## src/rtl/ter_pkg.sv

```systemverilog
// ter_pkg: shared types, constants and helpers for balanced-ternary vector ops.
//   ter_t    : one ternary coefficient, 00 = 0, 01 = +1, 11 = -1 (10 unused)
//   op_e     : ADD (a+b), SUB (a-b), NEG (-a); encoding 11 is illegal
//   state_e  : sequencer states of ter_vec_sched
//   ter_neg  : negate one coefficient
//   add_ter  : mod-3 sum of two coefficients
package ter_pkg;

    typedef logic [1:0] ter_t;

    localparam ter_t TER_ZERO = 2'b00;
    localparam ter_t TER_POS  = 2'b01;
    localparam ter_t TER_NEG  = 2'b11;

    typedef enum logic [1:0] {
        OP_ADD = 2'b00,
        OP_SUB = 2'b01,
        OP_NEG = 2'b10
    } op_e;

    localparam logic [1:0] OP_ILLEGAL = 2'b11;

    typedef enum logic [1:0] {
        S_IDLE  = 2'b00,
        S_RUN   = 2'b01,
        S_DRAIN = 2'b10,
        S_DONE  = 2'b11
    } state_e;

    // Negation only touches nonzero codes: 01 <-> 11, 00 stays 00.
    function automatic ter_t ter_neg(input ter_t x);
        return {x[1] ^ x[0], x[0]};
    endfunction

    // Sum mod 3 in {0, +1, -1}; +1 + +1 wraps to -1 and -1 + -1 wraps to +1.
    function automatic ter_t add_ter(input ter_t a, input ter_t b);
        ter_t r;
        case ({a, b})
            {TER_ZERO, TER_ZERO}: r = TER_ZERO;
            {TER_ZERO, TER_POS }: r = TER_POS;
            {TER_ZERO, TER_NEG }: r = TER_NEG;
            {TER_POS,  TER_ZERO}: r = TER_POS;
            {TER_POS,  TER_POS }: r = TER_NEG;
            {TER_POS,  TER_NEG }: r = TER_ZERO;
            {TER_NEG,  TER_ZERO}: r = TER_NEG;
            {TER_NEG,  TER_POS }: r = TER_ZERO;
            {TER_NEG,  TER_NEG }: r = TER_POS;
            default:              r = TER_ZERO;
        endcase
        return r;
    endfunction

endpackage

```

## src/rtl/ter_lane_alu.sv

```systemverilog
// ter_lane_alu: one lane of the ternary vector datapath (combinational).
//   a, b : ternary input coefficients
//   op   : latched operation (ADD / SUB / NEG)
//   c    : ternary result; 00 for the unused op encoding
module ter_lane_alu
    import ter_pkg::*;
(
    input  logic [1:0] a,
    input  logic [1:0] b,
    input  logic [1:0] op,
    output logic [1:0] c
);

    always_comb begin
        c = TER_ZERO;
        case (op)
            OP_ADD:  c = add_ter(a, b);
            OP_SUB:  c = add_ter(a, ter_neg(b));
            // NEG reuses the adder with a zero operand so every op shares one path.
            OP_NEG:  c = add_ter(TER_ZERO, ter_neg(a));
            default: c = TER_ZERO;
        endcase
    end

endmodule

```

## src/rtl/ter_vec_sched.sv

```systemverilog
// ter_vec_sched: sequences c = a op b over ternary coefficient memories,
// LANES coefficients per word, one word per granted cycle.
//   clk, rst          : clock, asynchronous active-high reset
//   start, op         : request and operation (sampled only in IDLE)
//   busy, done, err   : status; done / err are one-cycle pulses
//   rd_en, rd_addr    : read request to the A and B RAMs
//   mem_gnt           : read grant
//   a_data, b_data    : read data, valid one cycle after an issued read
//   wr_en, wr_addr,
//   wr_data, wr_mask  : C RAM write port with per-lane enables
//
// Read handshake: a read issues in a cycle where rd_en and mem_gnt are both
// high; rd_addr is held steady while rd_en is high and mem_gnt is low.
module ter_vec_sched
    import ter_pkg::*;
#(
    parameter int N     = 701,
    parameter int LANES = 2,
    parameter int AW    = $clog2((N + LANES - 1) / LANES)
) (
    input  logic                 clk,
    input  logic                 rst,
    input  logic                 start,
    input  logic [1:0]           op,
    output logic                 busy,
    output logic                 done,
    output logic                 err,
    output logic                 rd_en,
    output logic [AW-1:0]        rd_addr,
    input  logic                 mem_gnt,
    input  logic [2*LANES-1:0]   a_data,
    input  logic [2*LANES-1:0]   b_data,
    output logic                 wr_en,
    output logic [AW-1:0]        wr_addr,
    output logic [2*LANES-1:0]   wr_data,
    output logic [LANES-1:0]     wr_mask
);

    localparam int WORDS = (N + LANES - 1) / LANES;
    localparam int REM   = N % LANES;
    localparam logic [AW-1:0] LAST_ADDR = AW'(WORDS - 1);

    state_e             state;
    logic [1:0]         op_q;
    logic [AW-1:0]      rd_ptr;
    logic               v1;        // read data is on a_data/b_data this cycle
    logic [AW-1:0]      addr1;     // word address of that read data
    logic               issue;
    logic [2*LANES-1:0] alu_c;
    logic [2*LANES-1:0] data_next;
    logic [LANES-1:0]   mask_next;

    assign issue   = (state == S_RUN) && mem_gnt;
    assign rd_en   = (state == S_RUN);
    assign rd_addr = rd_ptr;
    assign busy    = (state == S_RUN) || (state == S_DRAIN);
    assign done    = (state == S_DONE);

    for (genvar g = 0; g < LANES; g++) begin : g_lane
        ter_lane_alu u_alu (
            .a  (a_data[2*g +: 2]),
            .b  (b_data[2*g +: 2]),
            .op (op_q),
            .c  (alu_c[2*g +: 2])
        );
    end

    // Only the final word can be partial; its lanes beyond N are disabled
    // and their data zeroed so the C RAM never sees stale coefficients.
    always_comb begin
        mask_next = '1;
        data_next = '0;
        if (REM != 0 && addr1 == LAST_ADDR) begin
            for (int k = 0; k < LANES; k++) begin
                mask_next[k] = (k < REM);
            end
        end
        for (int k = 0; k < LANES; k++) begin
            data_next[2*k +: 2] = mask_next[k] ? alu_c[2*k +: 2] : TER_ZERO;
        end
    end

    always_ff @(posedge clk or posedge rst) begin
        if (rst) begin
            state   <= S_IDLE;
            op_q    <= 2'b00;
            rd_ptr  <= '0;
            v1      <= 1'b0;
            addr1   <= '0;
            err     <= 1'b0;
            wr_en   <= 1'b0;
            wr_addr <= '0;
            wr_data <= '0;
            wr_mask <= '0;
        end else begin
            err   <= 1'b0;
            v1    <= issue;
            wr_en <= v1;
            if (issue) begin
                addr1 <= rd_ptr;
            end
            if (v1) begin
                wr_addr <= addr1;
                wr_data <= data_next;
                wr_mask <= mask_next;
            end

            case (state)
                S_IDLE: begin
                    if (start) begin
                        if (op == OP_ILLEGAL) begin
                            err <= 1'b1;
                        end else begin
                            op_q   <= op;
                            rd_ptr <= '0;
                            state  <= S_RUN;
                        end
                    end
                end
                S_RUN: begin
                    // The pointer parks on the last word so it never wraps.
                    if (mem_gnt) begin
                        if (rd_ptr == LAST_ADDR) begin
                            state <= S_DRAIN;
                        end else begin
                            rd_ptr <= rd_ptr + 1'b1;
                        end
                    end
                end
                S_DRAIN: begin
                    // No reads are in flight after this, so the last-address write ends the job.
                    if (wr_en && wr_addr == LAST_ADDR) begin
                        state <= S_DONE;
                    end
                end
                S_DONE: begin
                    state <= S_IDLE;
                end
                default: begin
                    state <= S_IDLE;
                end
            endcase
        end
    end

endmodule

```

## config.mk

```make
export PLATFORM = ihp-sg13g2
export DESIGN_NAME = ter_vec_sched
export DESIGN_NICKNAME = d
export VERILOG_FILES = /design/src/rtl/ter_pkg.sv /design/src/rtl/ter_lane_alu.sv /design/src/rtl/ter_vec_sched.sv
export SDC_FILE = /design/constraint.sdc
export NUM_CORES = 1
export LEC_CHECK = 0
export BUFFER_PORTS_ARGS = -buffer_cell sg13g2_buf_2
export CAP_MARGIN = 25
export CORE_UTILIZATION = 61
export CTS_BUF_LIST = sg13g2_buf_4
export DETAILED_ROUTE_END_ITERATION = 12
export PLACE_DENSITY = 0.95
export SLEW_MARGIN = 20
export SYNTH_ARGS = -nofsm -noshare
export SYNTH_HDL_FRONTEND = slang
export SYNTH_SLANG_ARGS = --single-unit
```

## constraint.sdc

```tcl
create_clock -name clk -period 1.9 [get_ports clk]
set_clock_uncertainty 0.1 [all_clocks]
set_input_delay 0.095 -clock clk [delete_from_list [all_inputs] [get_ports clk]]
set_output_delay 0.095 -clock clk [all_outputs]
set_load 0.02 [all_outputs]
```

[Word level (Yosys, flattened, before mapping)]
Memory sizes are Yosys's and may differ from the RTL's.
Index checks and enable logic that the tools add are counted.
Word-level totals
  output and inout port bits: 29
  register bits: 40
  bits in latches: 0
  bits in writable memories: 0
  bits of input ports: 14
  ROM bits: 128
  word-level logic and storage cells: 69
  memories kept: 4
Memories
  (name not given): depth 16, width 2, rd ports 1, clocked after memory_dff 0, write ports 0, line ter_pkg.sv:38  | case ({a, b})
  (name not given): depth 16, width 2, rd ports 1, clocked after memory_dff 0, write ports 0, line ter_pkg.sv:38
  (name not given): depth 16, width 2, rd ports 1, clocked after memory_dff 0, write ports 0, line ter_pkg.sv:38
  (name not given): depth 16, width 2, rd ports 1, clocked after memory_dff 0, write ports 0, line ter_pkg.sv:38
Operators by class
  eq/ne operators: 19
  multiply operators: 0
  bitwise gates (word level): 5
  $lt $le $gt $ge: 0
  shift-type cells: 0
  div/mod/pow operators: 0
  add/subtract/negate cells: 1
  reductions and logical operators: 9
  muxes and demuxes: 21
Operator list (count)
  $mux 9: 4
  $eq 9x9->1 const B: 3
  $pmux 9 s2: 1
  $mux 2: 8
  $eq 2x2->1 const B: 6
  $pmux 2 s3: 2
  $reduce_and 5->1: 2
  $add 9x1->9 const B: 1
  $eq 2x1->1 const B: 4
  $pmux 2 s2: 2
  $pmux 2 s4: 1
  $ne 2x1->1 const B: 3
  $ne 2x2->1 const B: 3
  $logic_not 2->1: 2
  $xor 1x1->1: 4
  $mux 1: 3
  $reduce_and 3->1: 1
  $logic_and 1x1->1: 2
  $reduce_bool 2->1: 1
  $logic_or 1x1->1: 1
  $not 1->1: 1

[Logic depth before layout (Yosys ltp)]
Gate-level depths: netlist (run 1).
  word-level depth: 5
  gate-level depth with buffers: 7
  depth with buffers taken out: 7

[Hierarchy]
From an unflattened synthesis (run 1), not the netlist that was laid out.
Second synthesis, totals
  cells, all modules: 224
  area, all modules: 3779.1 µm²
By module, submodules not included
  ter_vec_sched: times used 1, cells an instance 172, area an instance 3322.0 µm²
  ter_lane_alu: times used 2, cells an instance 26, area an instance 228.6 µm²

[Worst setup path before layout (run 1)]
No wires, ideal clock.
  kind: register to register
  start point: reg rd_ptr[2], in the netlist rd_addr[2]
  end point: reg rd_ptr[1], in the netlist rd_addr[1]
  slack: 0.723 ns
  cell stages (with the launch flop): 7
  period minus slack after synthesis: 1.177 ns
  data arrival time: 0.960 ns
  path buffers: 1
  data required time: 1.682 ns
  path through: dfrbpq_1 -> nand4_1 -> nor4_2 -> a221oi_1 -> buf_4 -> o21ai_1 -> a21o_1
On the way
  longest elaborated chain between the ends: 3
RTL lines
  from (decl): line ter_vec_sched.sv:45  | logic [AW-1:0] rd_ptr;
  from (signal assigned): line ter_vec_sched.sv:126  | rd_ptr <= rd_ptr + 1'b1;
  $eq 9x9->1: line ter_vec_sched.sv:123  | if (rd_ptr == LAST_ADDR) begin
  $ne 2x2->1 (no line)
  $reduce_and 5->1 (no line)
Every way passes these cells.
A chain may end at the register's enable or synchronous reset.

[Worst setup path in the final report (run 1)]
  start point: in op[0]
  end point: reg rd_ptr[8], in the netlist rd_addr[8]
On the way
  longest elaborated chain between the ends: 3
RTL lines
  from (decl): line ter_vec_sched.sv:24  | input logic [1:0] op,
  $eq 2x2->1: line ter_vec_sched.sv:111  | if (op == OP_ILLEGAL) begin
  $ne 2x2->1 (no line)
  $reduce_and 5->1 (no line)
Every way passes these cells.

==> results of run 1 <==
## flip-flops by register name, summed over array words and instances (netlist names)
name     flops
wr_data      4
wr_mask      2
v1           1
wr_addr      9
addr1        9
err          1
wr_en        1
op_q         2
state        2
rd_addr      9
## layout make-up
cell class	count	area [sq um]	area share (%)
sequential	40	1960	46.49
multi-input combinational	143	1468	34.83
timing repair buffer	59	540.7	12.83
clock buffer	9	130.6	3.099
inverter	20	116.1	2.755
## power by group
| part | total, uW | internal [uW] | switching [uW] |
|---|---|---|---|
| Sequential | 1660 | 1500 | 163 |
| Combinational | 752 | 336 | 416 |
| Clock | 344 | 173 | 170 |
| Total | 2760 | 2010 | 749 |
## worst max-delay path: cells and delay by family
family / cells / cell delay (ps)
simple gates: 4 / 350
buf+inv: 3 / 660
compound gates: 1 / 260
## how the worst min path moves through the flow
stage                     startpoint    endpoint  slack, ps  cells past startpoint
after CTS                      start         err          6                      4
after floorplan                op[0]         err         90                      2
after detailed placement       op[0]         err        170                      3
after global placement         op[0]         err        170                      3
after global routing       a_data[0]  wr_data[0]         20                      3
final                      a_data[0]  wr_data[0]         30                      3
## metrics by stage
stage	hold WS [ps]	cell area [sq um]	utilization [%]	setup WS (ps)	power, uW
4_1_cts	5.748	4199	76.60	536.0	2773
3_3_place_gp	172.6	4019	73.32	603.1	2395
5_1_grt	17.80	4215	76.90	404.8	2902
2_1_floorplan	89.42	3602	-	722.7	2147
6_report	25.34	4215	76.90	527.1	2760
3_5_place_dp	172.1	4019	73.32	554.8	2427
## Yosys cell counts, types with 5 or more instances
library cell and count:
nand3b_1 5, nor2b_1 11, dfrbpq_1 40, mux2_1 11, nor2_1 14, o21ai_1 25
nand3_1 5, a21oi_1 13, nand2b_1 7, nand2_1 15, inv_1 18, nand4_1 5
## logic make-up after synthesis
family | after synthesis | share of synthesized area, %
multiplexers | 12 | 6.096
flip-flops | 40 | 54.41
AND/OR/NAND/NOR | 81 | 20.86
AO/OA/AOI/OAI | 50 | 13.80
buffers and inverters | 26 | 4.836
## repair_timing
action                    in CTS  in global routing
gates resized for setup        0                  0
hold buffers                   3                  1
hold endpoints to repair       3                  1
## layer usage
layer	track usage, %	part of all wire (%)	vias to the layer above
Metal1	-	-	890
Metal2	20.12	59	731
Metal3	10.46	40	14
Metal4	0	0.67	0
Metal5	0	0	-
==> impl_metrics.toml, run 1 <==
[clock_tree]
htreeDepth = 3
insertion_delay_ps = 220
cts.sinks = 40
clkTransAtPathRegs_ps = 40
cts_tree = "done"
clk_path_buf_depth = 2
cts_buffers = 9
cts_setup_buffers = 0
cts-root-buf = "buf_4"

[cells_and_area]
final_common_cell = "buf_2"
final_cell_mix = "42 x buf_2, 40 x dfrbpq_1, 25 x o21ai_1, 18 x inv_1, 15 x nand2_1"
nets = 287
final_cells = 271
area_growth_pct = 17.03
drive_above_1_share_pct = 21.03
fill_cells = 229
insertedDiodeCount = 0

[pwr]
power.leakage_uw = 0.1065
peakVddDrop_mv = 3.102
power_density_nw_per_um2 = 654.9

[route]
routed-via-count = 1635
drtIter0Drc = 106
wl_per_cell_um = 23.09
wl_metal2_um = 3687
totalWireLength_um = 6258
vias_per_cell = 6.033
wl_metal3_um = 2528
final_antenna_net_count = 0
drtPass1Iterations = 4
wl_metal4_um = 42
route.detailed.drc = 0

[floorplan]
num_io_pins = 43
dieArea_sq_um = 12510
rows = 19
core_area_sq_um = 5481
tap_cells = 0
die_w_um = 111.8
initial_core_util_pct = 65.71
chipHeight_um = 111.8

[outcome]
status = "complete, no violations"

[setup_path]
r2r_end = "rd_addr[1]"
crit_type = "input port to flop"
cp.required_ps = 1890
worst_path_max_delay_cell = "dlygate4sd3_1"
crit_chain = "dlygate4sd3_1 -> buf_2 -> nand2_1 -> nand3b_1 -> a221oi_1 -> buf_1 -> nand2b_1 -> nand3_1"
critPathMaxStageDelay_ps = 370
start_kind = "input port"
cp-end-kind = "flop"
reg2reg_slack_ps = 530
crit_path_start = "op[0]"
critPathArrivalTime_ps = 1370
cp_max_fo = 7
crit_end = "rd_addr[8]"
rr_worst_depth = 6
r2r_start = "rd_addr[2]"

[global_route]
grt_max_degree = 9
grt_overflow_total = 0
grt_antenna_before_repair = 0
grt_util_all_layers_pct = 7.336
grt_pass1_vias = 1665
grt_pass1_wl_um = 10140

[placement]
dp_cells = 258
dp_hpwl_um = 4855
gp_congestion = 0.4861
io_buffers = 42

[sta]
fmax_mhz = 728.4
finalHoldViolations = 0
slew_headroom_pct = 87.68
tightest_slew_ps = 308.9
rsz0062_at_grt = "no"
fin_crit_ps = 1373
drv_slew = 0
drv_fanout = 0
setup-tns-final_ps = 0
setup_viol = 0
fin_crit_sh_pct = 72.26

[logic_synthesis]
syn-num-nets = 223
synth-seq-cells = 40
yosys.area.top_type = "dfrbpq_1"
yosysWarnings = 1
synth-main-ff-cell = "dfrbpq_1"
syn_area_sq_um = 3602
seq_area_frac_synth_pct = 54.41
yosysUniqueCellTypes = 29
synth_top_area_share_pct = 54.41
synthCells = 209
syn_area_per_cell_sq_um = 17.23
synthTopCellsByArea = "dfrbpq_1 54%, o21ai_1 6.3%, mux2_1 5.5%, a21oi_1 3.3%, nand2_1 3.0%"

[flow_run]
cap_violations = 0

[worst_hold_path]
hold_class = "input port to flop"
(Power assumes the default switching activity.)
==> run 2, diff against run 1 <==
--- a/config.mk
+++ b/config.mk
@@ -7,10 +7,10 @@
 export LEC_CHECK = 0
 export BUFFER_PORTS_ARGS = -buffer_cell sg13g2_buf_2
 export CAP_MARGIN = 25
-export CORE_UTILIZATION = 61
+export CORE_UTILIZATION = 51
 export CTS_BUF_LIST = sg13g2_buf_4
 export DETAILED_ROUTE_END_ITERATION = 12
-export PLACE_DENSITY = 0.95
+export PLACE_DENSITY = 0.87
 export SLEW_MARGIN = 20
 export SYNTH_ARGS = -nofsm -noshare
 export SYNTH_HDL_FRONTEND = slang
==> constraint.sdc (replaced) <==
create_clock -name clk -period 1.1 [get_ports clk]
set_clock_uncertainty 0.1 [all_clocks]
set_input_delay 0.055 -clock clk [delete_from_list [all_inputs] [get_ports clk]]
set_output_delay 0.055 -clock clk [all_outputs]
set_load 0.02 [all_outputs]
==> run 2 against run 1 <==
Compared with the run above:
- the flow now finishes with violations (setup timing)
- sequential power up 72%
- register-to-register slack got worse by 540 ps
- total power up 81%
- via count increased by 9.5%
- setup slack lost 540 ps
- non-clock buffer count grew 30
- sequential cell count unchanged
- highest routed layer unchanged
==> impl_metrics.toml, run 2 (synthesis results as in run 1) <==
[cells_and_area]
final_cells = 308
final_cell_mix = "48 x buf_2, 33 x buf_1, 28 x dfrbpq_1, 25 x o21ai_1, 24 x inv_1"
final_common_cell = "buf_2"
insertedDiodeCount = 0
nets = 317
seqCellArea_sq_um = 1981
area_growth_pct = 26.60
utilization_pct = 68.77
multiInputGateArea_sq_um = 1484
drive_above_1_share_pct = 25.65
fin_area_sq_um = 4560
fill_cells = 324

[flow_run]
cap_violations = 0

[setup_path]
cp-end-kind = "flop"
reg2reg_slack_ps = -10
worst_path_max_delay_cell = "dfrbpq_2"
critPathMaxStageDelay_ps = 220
cp_max_fo = 8
start_kind = "flop"
r2r_end = "rd_addr[4]"
r2r_start = "state[0]"
crit_type = "flop to flop"
crit_chain = "nand3b_1 -> a221oi_1 -> buf_4 -> nand3_1 -> nor2b_1"
rr_worst_depth = 5
cp.required_ps = 1120
critPathArrivalTime_ps = 1130

[route]
highest_layer = "Metal4"
wl_metal4_um = 218
drtPass1Iterations = 4
wl_per_cell_um = 21.87
vias_per_cell = 5.815
routed-via-count = 1791
wl_metal3_um = 2777
totalWireLength_um = 6736
final_antenna_net_count = 0
wl_metal2_um = 3740
drtIter0Drc = 88
route.detailed.drc = 0

[pwr]
p_int_uw = 3625
peakVddDrop_mv = 6.305
sw_frac_of_total_pct = 27.54
p_comb_share_pct = 30.0
seqPwrFrac_pct = 56.9
power.leakage_uw = 0.1576
power.switching_uw = 1378
power_density_nw_per_um2 = 1097
clockPowerShare_pct = 13.1

[sta]
slew_headroom_pct = 91.62
tightest_slew_ps = 210.1
fmax_mhz = 896.9
fin_ws_ps = -14.98
drv_slew = 0
holdWs_ps = 15.67
finalHoldViolations = 0
fin_crit_sh_pct = 101.4
setup_viol = 1
rsz0062_at_grt = "yes"
fin_crit_ps = 1115
drv_fanout = 0

[placement]
pre_cts_ws_ps = -54.84
placed_cell_area_sq_um = 4202
dp_cells = 279
dp_hpwl_um = 5039
gp_congestion = 0.4886
io_buffers = 42

[floorplan]
num_io_pins = 43
core_area_sq_um = 6630
die_w_um = 119.0
dieArea_sq_um = 14170
tap_cells = 0
chipHeight_um = 119.0
initial_core_util_pct = 54.32
rows = 21

[worst_hold_path]
min_from = "b_data[2]"
hold_end = "wr_data[3]"
hold_class = "input port to flop"
whs_path_depth = 4

[outcome]
status = "finished, violations left"
violations = "setup timing"

[clock_tree]
cts_buffers = 9
insertion_delay_ps = 230
cts_tree = "done"
htreeDepth = 3
cts-root-buf = "buf_4"
cts.sinks = 40
clkTransAtPathRegs_ps = 50
clk_path_buf_depth = 2

[global_route]
grt_pass1_vias = 1782
grt_overflow_total = 0
grt_max_degree = 9
grt_pass1_wl_um = 10960
grt_antenna_before_repair = 0
grt_util_all_layers_pct = 6.965
run 2: area by class of cell:
cell class / count / share of cell area, %
clock buffers: 9 / 2.865
flip-flops and latches: 40 / 43.45
multi-input cells: 143 / 32.55
repair buffers: 89 / 17.63
inverters: 20 / 2.666
clock inverters: 7 / 0.8357
run 2: timing repair:
item | in CTS | in global routing
setup endpoints to repair | 5 | 11
setup buffers | 1 | 6
hold buffers | 7 | 0
pin swaps | 1 | 9
endpoints found under the hold margin | 6 | 0
resized for setup | 2 | 7
run 2: worst max-delay path, delay by kind of cell, from the launching register on:
| family | cells | cell delay (ps) |
|---|---|---|
| buffers and inverters | 1 | 160 |
| AOI/OAI and AO/OA | 1 | 190 |
| and+or+nand+nor | 3 | 350 |
| DFF | 1 | 220 |
run 2: power groups by stage:
stage / sequential (uW) / clock, uW / combinational (uW)
floorplan: 2990 / 0 / 738
global placement: 2860 / 0 / 1400
detailed placement: 2870 / 0 / 1430
CTS: 2850 / 666 / 1460
global route: 2900 / 728 / 1640
finish: 2850 / 655 / 1500
run 2: metrics by stage:
stage          power (uW)  TNS (ps)
4_1_cts              4983         0
6_report             5003    -14.98
5_1_grt              5274    -720.9
2_1_floorplan        3730         0
3_5_place_dp         4303    -65.55
3_3_place_gp         4258    -1.833
run 2: per-layer routing:
metal   track usage [%]  vias to the layer above
Metal1                -                      950
Metal2            18.50                      789
Metal3            10.37                       52
Metal4                0                        0
Metal5                0                        -
run 2: how the worst max path moves through the flow:
stage               startpoint    endpoint  slack (ps)  cells after the start
floorplan           rd_addr[5]  rd_addr[1]         0.8                      6
global placement    wr_addr[7]    state[0]          -2                      6
detailed placement  wr_addr[7]    state[0]         -50                      6
CTS                   state[0]  rd_addr[2]           5                      5
global route        rd_addr[3]  rd_addr[4]        -120                      6
finish                state[0]  rd_addr[4]         -10                      5
